==> src/rtl/pong_pkg.sv <==
// rtl/pong_pkg.sv - shared game-flow types and widths for the pong display path
package pong_pkg;

  typedef enum logic [2:0] {
    IDLE      = 3'd0,
    SERVE     = 3'd1,
    PLAY      = 3'd2,
    MISS      = 3'd3,
    GAME_OVER = 3'd4
  } game_state_t;

  localparam int FRAME_TMR_W = 7;
  localparam int LIVES_W     = 2;

endpackage

==> src/rtl/frame_timer.sv <==
// rtl/frame_timer.sv - loadable frame down-counter, expires on a tick at zero
module frame_timer
  import pong_pkg::*;
(
  input  logic                   clk,
  input  logic                   nRst,
  input  logic                   frame_tick,
  input  logic                   load,
  input  logic [FRAME_TMR_W-1:0] load_val,
  output logic                   expire
);

  logic [FRAME_TMR_W-1:0] count;

  // A load wins over a coincident tick, so the entry tick never counts.
  always_ff @(posedge clk or negedge nRst) begin
    if (!nRst) begin
      count <= '0;
    end else if (load) begin
      count <= load_val;
    end else if (frame_tick && (count != '0)) begin
      count <= count - 1'b1;
    end
  end

  assign expire = frame_tick && (count == '0);

endmodule

==> src/rtl/lives_tracker.sv <==
// rtl/lives_tracker.sv - game-flow FSM owning the life count and the displayed lives
module lives_tracker
  import pong_pkg::*;
#(
  parameter logic [LIVES_W-1:0] START_LIVES  = 2'd3,
  parameter int                 SERVE_FRAMES = 60,
  parameter int                 MISS_FRAMES  = 90,
  parameter int                 BLINK_LOG2   = 3
) (
  input  logic               clk,
  input  logic               nRst,
  input  logic               frame_tick,
  input  logic               start,
  input  logic               ball_missed,
  output logic [LIVES_W-1:0] lives,
  output logic               ball_enable,
  output logic               serve,
  output logic               game_over
);

  localparam logic [FRAME_TMR_W-1:0] SERVE_LOAD = FRAME_TMR_W'(SERVE_FRAMES - 1);
  localparam logic [FRAME_TMR_W-1:0] MISS_LOAD  = FRAME_TMR_W'(MISS_FRAMES - 1);

  game_state_t            state, state_n;
  logic [LIVES_W-1:0]     life_cnt, life_n;
  logic [LIVES_W-1:0]     old_cnt, old_n;
  logic [BLINK_LOG2:0]    blink;
  logic                   tmr_load;
  logic [FRAME_TMR_W-1:0] tmr_val;
  logic                   tmr_expire;
  logic                   serve_n;

  frame_timer u_timer (
    .clk        (clk),
    .nRst       (nRst),
    .frame_tick (frame_tick),
    .load       (tmr_load),
    .load_val   (tmr_val),
    .expire     (tmr_expire)
  );

  always_comb begin
    state_n  = state;
    life_n   = life_cnt;
    old_n    = old_cnt;
    tmr_load = 1'b0;
    tmr_val  = SERVE_LOAD;
    serve_n  = 1'b0;
    case (state)
      IDLE: begin
        life_n = START_LIVES;
        if (start) begin
          state_n  = SERVE;
          tmr_load = 1'b1;
        end
      end
      SERVE: begin
        if (tmr_expire) begin
          state_n = PLAY;
          serve_n = 1'b1;
        end
      end
      PLAY: begin
        if (ball_missed) begin
          old_n    = life_cnt;
          life_n   = life_cnt - 1'b1;
          tmr_load = 1'b1;
          tmr_val  = MISS_LOAD;
          state_n  = MISS;
        end
      end
      MISS: begin
        if (tmr_expire) begin
          if (life_cnt == '0) begin
            state_n = GAME_OVER;
          end else begin
            state_n  = SERVE;
            tmr_load = 1'b1;
          end
        end
      end
      GAME_OVER: begin
        if (start) begin
          life_n   = START_LIVES;
          state_n  = SERVE;
          tmr_load = 1'b1;
        end
      end
      default: state_n = IDLE;
    endcase
  end

  always_ff @(posedge clk or negedge nRst) begin
    if (!nRst) begin
      state       <= IDLE;
      life_cnt    <= START_LIVES;
      old_cnt     <= START_LIVES;
      ball_enable <= 1'b0;
      serve       <= 1'b0;
      game_over   <= 1'b0;
    end else begin
      state       <= state_n;
      life_cnt    <= life_n;
      old_cnt     <= old_n;
      ball_enable <= (state_n == PLAY);
      serve       <= serve_n;
      game_over   <= (state_n == GAME_OVER);
    end
  end

  // Display samples pre-edge state, so it only moves on a frame boundary.
  always_ff @(posedge clk or negedge nRst) begin
    if (!nRst) begin
      lives <= START_LIVES;
      blink <= '0;
    end else if (frame_tick) begin
      lives <= ((state == MISS) && blink[BLINK_LOG2]) ? old_cnt : life_cnt;
      blink <= blink + 1'b1;
    end
  end

endmodule

==> config.mk <==
export PLATFORM = asap7
export DESIGN_NAME = lives_tracker
export DESIGN_NICKNAME = d
export VERILOG_FILES = /design/src/rtl/pong_pkg.sv /design/src/rtl/frame_timer.sv /design/src/rtl/lives_tracker.sv
export SDC_FILE = /design/constraint.sdc
export NUM_CORES = 1
export LEC_CHECK = 0
export ABC_AREA = 1
export BUFFER_PORTS_ARGS = -buffer_cell BUFx2_ASAP7_75t_R
export CORE_MARGIN = 2
export CORE_UTILIZATION = 40
export CORNER = TC
export DETAILED_ROUTE_END_ITERATION = 8
export GPL_TIMING_DRIVEN = 0
export PLACE_DENSITY = 0.69
export SLEW_MARGIN = 20
export SYNTH_ARGS = -nofsm -noshare
export SYNTH_HDL_FRONTEND = slang
export SYNTH_HIERARCHICAL = 1
export SYNTH_MINIMUM_KEEP_SIZE = 0
export SYNTH_SLANG_ARGS = --single-unit
==> constraint.sdc <==
# times in ps, capacitances in fF
create_clock -name clk -period 570 [get_ports clk]
set_input_delay 0 -clock clk [delete_from_list [all_inputs] [get_ports clk]]
set_output_delay 0 -clock clk [all_outputs]
set_load 0.5 [all_outputs]
* Yosys cells after proc, flatten, opt, wreduce, memory -nomap -nowiden
Cells that the tools add are included.
** Storage, ports and cells
- Flip-flop bits (word level) :: 23
- Logic and storage cells :: 53
** Operators by class
- Add/sub/neg operators :: 3
- Eq/ne operators :: 8
- Multiplexer cells :: 21
- Reduce and logical (&&, ||, !) cells :: 12
** Operators by type and width (number)
- $mux 7 :: 4
- $mux 3 :: 5
- $pmux 3 s4 :: 1
- $eq 3x2->1 const B :: 3
- $logic_not 7->1 :: 1
- $reduce_bool 7->1 :: 1
- $sub 7x1->7 const B :: 1
- $eq 3x3->1 const B :: 2
- $mux 1 :: 6
- $mux 2 :: 3
- $pmux 2 s3 :: 1
- $add 4x1->4 const B :: 1
- $ne 2x2->1 const B :: 2
- $eq 3x1->1 const B :: 1
- $logic_and 1x1->1 :: 3
- $logic_not 3->1 :: 1
- $pmux 1 s3 :: 1
- $reduce_and 3->1 :: 1
- $reduce_bool 3->1 :: 1
- $logic_not 2->1 :: 1
- $reduce_and 2->1 :: 1
- $reduce_bool 2->1 :: 1
- $reduce_or 2->1 :: 1
- $sub 2x1->2 const B :: 1

* Depth between registers and ports, before layout
Gate-level depths: netlist (run 1).
- Depth after elaboration :: 5
- Depth in mapped cells :: 11
- Gate-level depth less buffers :: 10

* Cells and area by module
The synthesis (run 1) kept the hierarchy.
** By module, submodules not included
- lives_tracker :: times used 1, cells each 95, area an instance 13.137 um2
- frame_timer :: times used 1, cells each 74, area an instance 8.777 um2

* Worst setup path after synthesis (run 1)
Ideal clock, no wire load.
- Kind :: flip-flop to flip-flop
- Start :: register u_timer.count[2]
- End :: register u_timer.count[0]
- Library setup time :: 23.7 ps
- Data arrival time :: 314.7 ps
- Slack :: 231.5 ps
- Cell stages (with the launch flop) :: 12
- Buffers on the path :: 2
- Period minus slack after synthesis :: 338.5 ps
- Cells stage by stage :: DFFASRHQNx1 NAND2x2 NOR2x2 NAND2x2 NOR2x1 AND2x2 AO21x1 BUFx4 AOI21x1 BUFx6f NAND2x1 OAI21x1
** On the way
- Cells in the longest elaborated chain, start to end :: 5
** Ends and longest elaborated chain
- from (decl) :: RTL line frame_timer.sv:13 : logic [FRAME_TMR_W-1:0] count;
- from (signal assigned) :: RTL line frame_timer.sv:20 : count <= load_val;
- from (signal assigned) :: RTL line frame_timer.sv:22 : count <= count - 1'b1;
- $logic_not 7->1 (*) :: RTL line frame_timer.sv:26 : assign expire = frame_tick && (count == '0);
- $logic_and 1x1->1 (*) :: RTL line frame_timer.sv:26
- via tmr_expire :: RTL line lives_tracker.sv:30 : logic tmr_expire;
- $mux 1 (*) :: RTL line lives_tracker.sv:73 : if (tmr_expire) begin
- $pmux 1 s3 (*) :: RTL line lives_tracker.sv:49 : case (state)
- via tmr_load :: RTL line lives_tracker.sv:28 : logic tmr_load;
- $mux 7 / $reduce_bool 2->1 (equally long branches)
The timed path passes the listed nets; every way through them passes the cells marked *.
A chain may end at the register's enable or synchronous reset.

* Final worst setup path (run 1)
Ends and elaborated chain as after synthesis.

==> flow_summary.ini, run 1 <==
[run_status]
status = finished clean

[logic_synthesis]
syn_avg_cell_area_um2 = 0.130
yosys_warnings = 33
netlist_area_um2 = 21.9
async_reset_ff_frac = 1.00
yosysSeqAreaShare = 0.381
synth.distinct_cells = 28
ys_ff_latch = 22
ys.flop_type = DFFASRHQNx1
syn_inst = 169

[timing]
rsz0062_at_grt = false
fin_crit_sh = 0.632
tightest_slew_ps = 109
hold_viol_final = 0
max_freq_mhz = 2780
slew_violations = 0
setup_viol = 0
clock_skew_ps = 4.34
period_needed_ps = 360
fin_ws_ps = 210
slew-limit-headroom = 0.660
setup_tns_ps = 0

[die]
ios = 10
core-area_um2 = 51.6
start_util = 0.425
die_w_um = 11.4
num_rows = 26
die_y_um = 11.4
dieArea_um2 = 130

[setup_path]
cp_common_cell = NAND2x2
r2r_cells = 11
start_kind = flip-flop
crit_slowest_cell = DFFASRHQNx1
crit_start = u_timer/count[2]
cp.required_ps = 604
worst_path_largest_cell_delay_ps = 83
worstSetupPathType = flip-flop to flip-flop
r2r-start = u_timer/count[2]
critPathBufInv = 2
crit_cells = 11
reg2reg_to = u_timer/count[0]
critical_path.top_delay_family = simple AND/OR/NAND/NOR gates
endpoint = u_timer/count[0]
crit_chain = NAND2x2, NOR2x2, NAND2x2, NOR2x1, AND2x2, AO21x1, BUFx4, AOI21x1, BUFx6f, NAND2x1, OAI21x1
crit_arrival_ps = 394
critPathCaptureType = flip-flop
crit_fanout = 10
rrSetupSlack_ps = 210

[job]
maxCapViolations = 0

[clock_tree]
ctsRootBufferMaster = BUFx2
clk_pin_slew_ps = 37
insertion_delay_ps = 48
cts.path.max_buffers = 2
h-tree-depth = 1
cts_sinks = 22
numCtsBuffers = 3
cts_tree = built

[power]
switching_share = 0.458
power_uw = 295
clockPowerShare = 0.065
ir_drop_mv = 1.63
p_leak_nw = 15.7
p_seq_frac = 0.325
power_density_nw_per_um2 = 11300
p_int_uw = 160
combPwrFrac = 0.611
switchingPower_uw = 135

[placement]
finalWeightedCongestion = 0.535
dpl_worst_slack_ps = 211
io_buffers = 9
dp_hpwl_um = 245

[detailed_routing]
dr.pass1.iters = 2
m2_length_um = 138
m3WireLength_um = 160
drc = 0
dr_total_vias = 1336
routed_via_density = 5.02
wirelength_um = 321
wire_per_inst_um = 1.21
wl_m4_um = 11
first_iter_violations = 15
final_antenna_net_count = 0

[grt]
grt_overflow = 0
grt_pass1_wl_um = 559
grt_pass1_vias = 1280
grt_usage = 0.0312
grt_max_degree = 23

[layout]
diodes = 0
final_common_cell = INVx1
drive_above_1_share = 0.248
fin_util = 0.505
nNetsFinal = 221
mostFrequentLayoutCells = INVx1, TIEHIx1, NAND2x1, BUFx2, DFFASRHQNx1
fillers = 296
area_growth_pct = 18.8

[worst_hold_path]
holdCritPathClass = primary input to flip-flop
[worst min path at each step]
stage	from	to	slack, ps	depth (start not counted)
global route	frame_tick	blink[0]	0.8	3
detailed placement	nRst	state[0]	21	1
global placement	nRst	state[0]	21	1
CTS	frame_tick	blink[0]	1	3
floorplan	nRst	life_cnt[0]	-27	0
finish	frame_tick	lives[1]	1	4
[power groups by stage]
stage,Sequential (mW),Combinational (mW),Clock [mW]
2_1_floorplan,0.0958,0.161,0
3_3_place_gp,0.0977,0.177,0
3_5_place_dp,0.0979,0.178,0
4_1_cts,0.0962,0.182,0.0195
5_1_grt,0.0979,0.191,0.0206
6_report,0.0959,0.180,0.0191
[registers in the layout, indices dropped and copies added (netlist names)]
signal,cells
u_timer/count,7
blink,4
life_cnt,2
lives,2
old_cnt,2
state,2
ball_enable,1
game_over,1
serve,1
[cell usage after synthesis, types with 2 or more instances]
library cell  number  area (um2)
INVx1             30        1.31
AOI21x1            8       0.933
NAND2x1           23        2.01
NAND2x2            5       0.729
TIEHIx1            2      0.0875
XOR2x2             4       0.642
OR2x2              4       0.350
NOR2x1            18        1.57
BUFx6f             2       0.292
OAI21x1           16        1.87
AO21x1            10       0.875
NOR2x2             3       0.437
DFFASRHQNx1       22        8.34
NAND3x1            4       0.642
AND2x2             5       0.437
[through the flow]
step | std cells | hold WS, ps | area (um2)
after detailed placement | 253 | 20.9 | 25.1
final | 266 | 1.28 | 26.0
after global placement | 253 | 20.7 | 25.1
after global routing | 266 | 0.773 | 26.0
after CTS | 266 | 1.11 | 26.0
after floorplan | 192 | -26.7 | 22.9
[repair_timing]
| action | CTS | global route |
|---|---|---|
| setup buffers | 0 | 0 |
| resized for setup | 0 | 0 |
| hold endpoints to repair | 32 | 0 |
| hold buffers | 10 | 0 |
[metal layers]
| layer | track usage | share of wire |
|---|---|---|
| M2 | 0.0698 | 0.43 |
| M6 | 0 | 0 |
| M7 | 0 | 0 |
| M4 | 0.00597 | 0.034 |
| M5 | 0.0129 | 0.031 |
| M3 | 0.0625 | 0.50 |
[cell families (layout without fill, tap and decap cells)]
kind of cell,after synthesis,count (layout),share of synthesized area
buffers and inverters,36,58,0.0892
other,3,26,0.00599
AOI/OAI and AO/OA,37,37,0.185
DFF,22,22,0.381
xor gates and xnor gates,5,5,0.0366
and+or+nand+nor,66,66,0.303
[worst reg2reg max path, stage delays in order, from the launching register on]
cell and delay, ps:
DFFASRHQNx1 83, NAND2x2 27, NOR2x2 26, NAND2x2 20
NOR2x1 28, AND2x2 32, AO21x1 23, BUFx4 38
AOI21x1 19, BUFx6f 26, NAND2x1 15, OAI21x1 9
[final cells by class]
type	instances	area (um2)	area share
tap	52	1.52	0.0582
tie	26	1.14	0.0437
sequential	22	8.34	0.320
timing repair buffer	19	1.39	0.0532
buffer	5	0.583	0.0224
multi-input combinational	108	11.5	0.441
clock buffer	3	0.219	0.00840
inverter	31	1.37	0.0526
No activity file was read; power rests on OpenSTA's default activity.
==> run 2, diff against run 1 <==
Settings changed: ABC_AREA 1 to 0, PLACE_DENSITY 0.69 to 0.7.
Clock period 570 ps to 360 ps, I/O delays scaled along.
==> run 2 against run 1 <==
Compared with the run above: total power increased by 1.5%; largest power group is now sequential cells; design area fell by 15%; critical path depth fell by 3; worst hold slack improved by 4.8 ps; final cell count decreased by 20%; count of clock-buffer cells in the layout unchanged.
==> flow_summary.ini, run 2 <==
[power]
p_leak_nw = 15.0
power_density_nw_per_um2 = 13500
combPwrFrac = 0.448
ir_drop_mv = 2.05
power_uw = 300
p_int_uw = 191
switching_share = 0.362
clockPowerShare = 0.099
p_seq_frac = 0.454
switchingPower_uw = 108

[logic_synthesis]
synth_top_area_share = 0.465
yosys_warnings = 33
synth.distinct_cells = 36
netlist_area_um2 = 17.9
ys_ff_latch = 22
async_reset_ff_frac = 1.00
yosysSeqAreaShare = 0.465
syn_inst = 119
synth_commonest_cells = DFFASRHQNx1, INVx1, AND3x1
yosys.area.top_type = DFFASRHQNx1
synthTopCellsByArea = DFFASRHQNx1, AND3x1, INVx1
syn_avg_cell_area_um2 = 0.151
ys.flop_type = DFFASRHQNx1
yosysMostFrequentCell = DFFASRHQNx1

[setup_path]
start_kind = flip-flop
crit_slowest_cell = DFFASRHQNx1
critPathCaptureType = flip-flop
crit_arrival_ps = 386
critPathBufInv = 1
worst_path_largest_cell_delay_ps = 72
crit_fanout = 7
worstSetupPathType = flip-flop to flip-flop
cp.required_ps = 396
crit_chain = AND4x2, AND3x1, AND5x1, OR3x1, INVx1, NAND2x1, OA22x2, OA211x2
critical_path.top_delay_family = simple AND/OR/NAND/NOR gates

[detailed_routing]
drc = 0
dr.pass1.iters = 3
wirelength_um = 313
final_antenna_net_count = 0
dr_total_vias = 1297
wire_per_inst_um = 1.46
first_iter_violations = 33
routed_via_density = 6.06

[layout]
diodes = 0
final_common_cell = TIEHIx1
mostFrequentLayoutCells = TIEHIx1, DFFASRHQNx1, BUFx2
drive_above_1_share = 0.331
top_regs = u_timer/count: 7 flops, blink: 4 flops
fillers = 237
multiInputGateArea_um2 = 7.95
fin_util = 0.514
registers.top_by_ff_count = u_timer/count
nNetsFinal = 173
largest_reg_flops = 7
regArea_um2 = 8.34
area_growth_pct = 23.4

[die]
die_w_um = 10.7
core-area_um2 = 43.0
die_y_um = 10.7
dieArea_um2 = 114
ios = 10
start_util = 0.417
num_rows = 24

[grt]
grt_usage = 0.0341
grt_pass1_wl_um = 514
grt_overflow = 0
grt_max_degree = 23
grt_pass1_vias = 1100

[timing]
setup_viol = 0
tightest_slew_ps = 105
period_needed_ps = 350
slew-limit-headroom = 0.673
rsz0062_at_grt = false
slew_violations = 0
hold_viol_final = 0
clock_skew_ps = 5.00
max_freq_mhz = 2860
fin_crit_sh = 0.972

[clock_tree]
h-tree-depth = 1
numCtsBuffers = 3
ctsRootBufferMaster = BUFx2
cts.path.max_buffers = 2
clk_pin_slew_ps = 37
cts_tree = built
cts_sinks = 22
insertion_delay_ps = 47

[run_status]
status = finished clean

[worst_hold_path]
holdCritPathClass = primary input to flip-flop

[placement]
finalWeightedCongestion = 0.522
io_buffers = 9
dp_hpwl_um = 233

[job]
maxCapViolations = 0
==> run 2: cell count changes in the layout (fill, tap and decap cells not counted), moves of 5 or more <==
cell,before,now
AND3x1,1,9
AND5x1,0,5
AO21x1,10,2
AOI21x1,8,1
INVx1,30,16
NAND2x1,23,4
NAND2x2,5,0
NOR2x1,18,2
OAI21x1,16,1
OR4x1,0,5
==> run 2: metal layers <==
layer,vias up,global-route usage,wire length [um]
M4,7,0.00537,18
M5,0,0.0140,7
M7,-,0,0
M2,731,0.0751,124
M3,63,0.0701,163
M6,0,0,0
M1,496,-,-
==> run 2: repair_timing <==
| item | in CTS | in global routing |
|---|---|---|
| endpoints found under the hold margin | 28 | 0 |
| gates cloned | 0 | 0 |
| endpoints found under the setup margin | 1 | 1 |
| pin swaps | 0 | 0 |
| setup buffers | 1 | 2 |
| resized for setup | 0 | 0 |
| hold buffers | 9 | 0 |
==> run 2: power groups by stage <==
stage               registers (mW)  clock network (mW)  logic, mW
floorplan                    0.137                   0      0.106
global placement             0.141                   0      0.119
detailed placement           0.142                   0      0.121
CTS                          0.137              0.0297      0.128
global route                 0.138              0.0317      0.141
finish                       0.136              0.0295      0.134
==> run 2: cell families after synthesis <==
family,synth area share
XOR/XNOR,0.0268
AND/OR/NAND/NOR,0.252
flip-flops,0.465
other,0.00732
AO/OA/AOI/OAI,0.164
buffers and inverters,0.0846
==> run 2: final cells by class <==
type,count,share of cell area
buffer,5,0.0270
clock buffer,3,0.00988
inverter,19,0.0415
multi-input combinational,70,0.359
sequential,22,0.377
tap,48,0.0632
tie,26,0.0514
timing repair buffer,21,0.0711
==> run 2: final timing paths <==
path / start / to / slack (ps) / cells past startpoint
min in group asynchronous: nRst / game_over / 7 / 4
min: frame_tick / lives[1] / 6 / 4
min reg2reg: old_cnt[1] / old_cnt[1] / 55 / 1
max: u_timer/count[2] / u_timer/count[4] / 10 / 8
max reg2reg: u_timer/count[2] / u_timer/count[4] / 10 / 8
max in group asynchronous: nRst / old_cnt[1] / 294 / 4
==> run 2: stage by stage <==
stage	hold WS (ps)	instances	TNS, ps	worst slack (ps)	cell area [um2]
3_5_place_dp	20.3	199	-0.430	-0.430	21.0
2_1_floorplan	-26.7	142	0	23.7	18.9
5_1_grt	3.47	214	0	0.198	22.1
6_report	6.08	214	0	10.1	22.1
3_3_place_gp	19.6	199	0	1.21	21.0
4_1_cts	4.56	212	0	7.18	22.0
==> run 2: worst min-delay path, stage by stage <==
cell	delay, ps
BUFx2	13
BUFx2	22
AND2x2	23
AOI221x1	13
==> run 3, diff against run 2 <==
Settings changed: SETUP_SLACK_MARGIN from default to 50.0, TNS_END_PERCENT from default to 50.
==> run 3 against run 2 <==
Compared with the run above: global-route usage rose by 0.28 points; via count rose by 1.1%; critical path type unchanged; largest cell class unchanged; maximum frequency rose by 16%; register-to-register slack better by 49 ps; flip-flop and latch count stayed put; utilization is 1.5 points higher; count of clock-buffer cells in the layout stayed put; sequential power down 3%; worst hold slack got worse by 2.9 ps.
==> flow_summary.ini, run 3 (synthesis gave the netlist of run 2 again) <==
[run_status]
status = finished clean

[grt]
grt_pass1_vias = 1189
grt_max_degree = 23
grt_usage = 0.0369
grt_pass1_wl_um = 553
grt_overflow = 0

[setup_path]
start_kind = flip-flop
cp.required_ps = 396
crit_start = u_timer/count[1]
r2r-start = u_timer/count[1]
r2r_cells = 8
endpoint = u_timer/count[4]
crit_fanout = 6
crit_arrival_ps = 336
rrSetupSlack_ps = 59
critPathCaptureType = flip-flop
reg2reg_to = u_timer/count[4]
worstSetupPathType = flip-flop to flip-flop

[clock_tree]
cts_tree = built
clk_pin_slew_ps = 38
cts_sinks = 22
numCtsBuffers = 3
cts.path.max_buffers = 2
h-tree-depth = 1
ctsRootBufferMaster = BUFx2
insertion_delay_ps = 48

[die]
core-area_um2 = 43.0
start_util = 0.417
dieArea_um2 = 114
die_y_um = 10.7
ios = 10
num_rows = 24
die_w_um = 10.7

[timing]
tightest_slew_ps = 107
max_freq_mhz = 3320
setup_viol = 0
clock_skew_ps = 4.25
hold_viol_final = 0
period_needed_ps = 301
slew-limit-headroom = 0.666
setup_tns_ps = 0
slew_violations = 0
fin_crit_sh = 0.836
rsz0062_at_grt = false

[placement]
dp_hpwl_um = 246
place_area_um2 = 21.1
finalWeightedCongestion = 0.523
io_buffers = 9

[detailed_routing]
first_iter_violations = 31
routed_via_density = 5.99
wirelength_um = 341
drc = 0
wire_per_inst_um = 1.56
final_antenna_net_count = 0
dr.pass1.iters = 3
dr_total_vias = 1311

[layout]
multiInputGateArea_um2 = 8.08
diodes = 0
mostFrequentLayoutCells = TIEHIx1, DFFASRHQNx1, BUFx2
top_regs = u_timer/count: 7 flops, blink: 4 flops
registers.top_by_ff_count = u_timer/count
finalInstanceArea_um2 = 22.8
largest_reg_flops = 7
nNetsFinal = 178
drive_above_1_share = 0.368
fillers = 220
regArea_um2 = 8.34
area_growth_pct = 27.1
final_common_cell = TIEHIx1

[power]
power_density_nw_per_um2 = 13800
p_leak_nw = 16.2
ir_drop_mv = 2.66

[job]
maxCapViolations = 0

[worst_hold_path]
holdCritPathClass = primary input to flip-flop
-- run 3: what timing repair did --
action,in CTS,in global routing
hold buffers,9,0
pin swaps,1,1
setup buffers,5,3
resized for setup,0,1
endpoints found under the hold margin,28,0
setup endpoints to repair,6,2
-- run 3: how the worst min path moves through the flow --
stage	startpoint	end	slack [ps]	cells after the start
final	frame_tick	lives[0]	3	4
after global routing	frame_tick	lives[1]	4	4
after CTS	frame_tick	lives[1]	4	4
after detailed placement	nRst	blink[2]	21	1
after global placement	nRst	game_over	20	1
after floorplan	nRst	life_cnt[0]	-27	0
-- run 3: cell type report --
| type | instances | share of cell area |
|---|---|---|
| Clock buffer | 3 | 0.00960 |
| Inverter | 19 | 0.0409 |
| Timing Repair Buffer | 26 | 0.0883 |
| Tap cell | 48 | 0.0614 |
| Buffer | 5 | 0.0294 |
| Sequential cell | 22 | 0.366 |
| Tie cell | 26 | 0.0499 |
| Multi-Input combinational cell | 70 | 0.354 |
-- run 3: power breakdown --
part	leakage (nW)	switching, mW	internal, mW
Clock	0.205	0.0218	0.00876
Sequential	3.90	0.0246	0.108
Combinational	12.0	0.0671	0.0851
-- run 3: routing by layer --
layer,global-route usage,wire (um)
M7,0,0
M6,0,0
M5,0.0151,9
M4,0.00537,17
M3,0.0786,179
M2,0.0787,135
-- run 3: critical path, stage by stage (launching register included) --
cell	delay, ps
DFFASRHQNx1	71
AND4x2	42
AND3x4	30
AND5x1	39
OR3x2	25
INVx2	15
NAND2x1	16
OA22x2	23
OA211x2	26
-- run 3: through the flow --
| stage | power [mW] | instances | hold WS, ps | setup WS [ps] | utilization |
|---|---|---|---|---|---|
| 2_1_floorplan | 0.246 | 142 | -26.7 | 41.3 | - |
| 3_3_place_gp | 0.262 | 199 | 19.6 | 25.0 | 0.490 |
| 3_5_place_dp | 0.266 | 199 | 20.8 | 21.0 | 0.490 |
| 4_1_cts | 0.307 | 216 | 3.67 | 43.5 | 0.521 |
| 5_1_grt | 0.325 | 219 | 4.30 | 53.7 | 0.529 |
| 6_report | 0.315 | 219 | 3.16 | 59.2 | 0.529 |
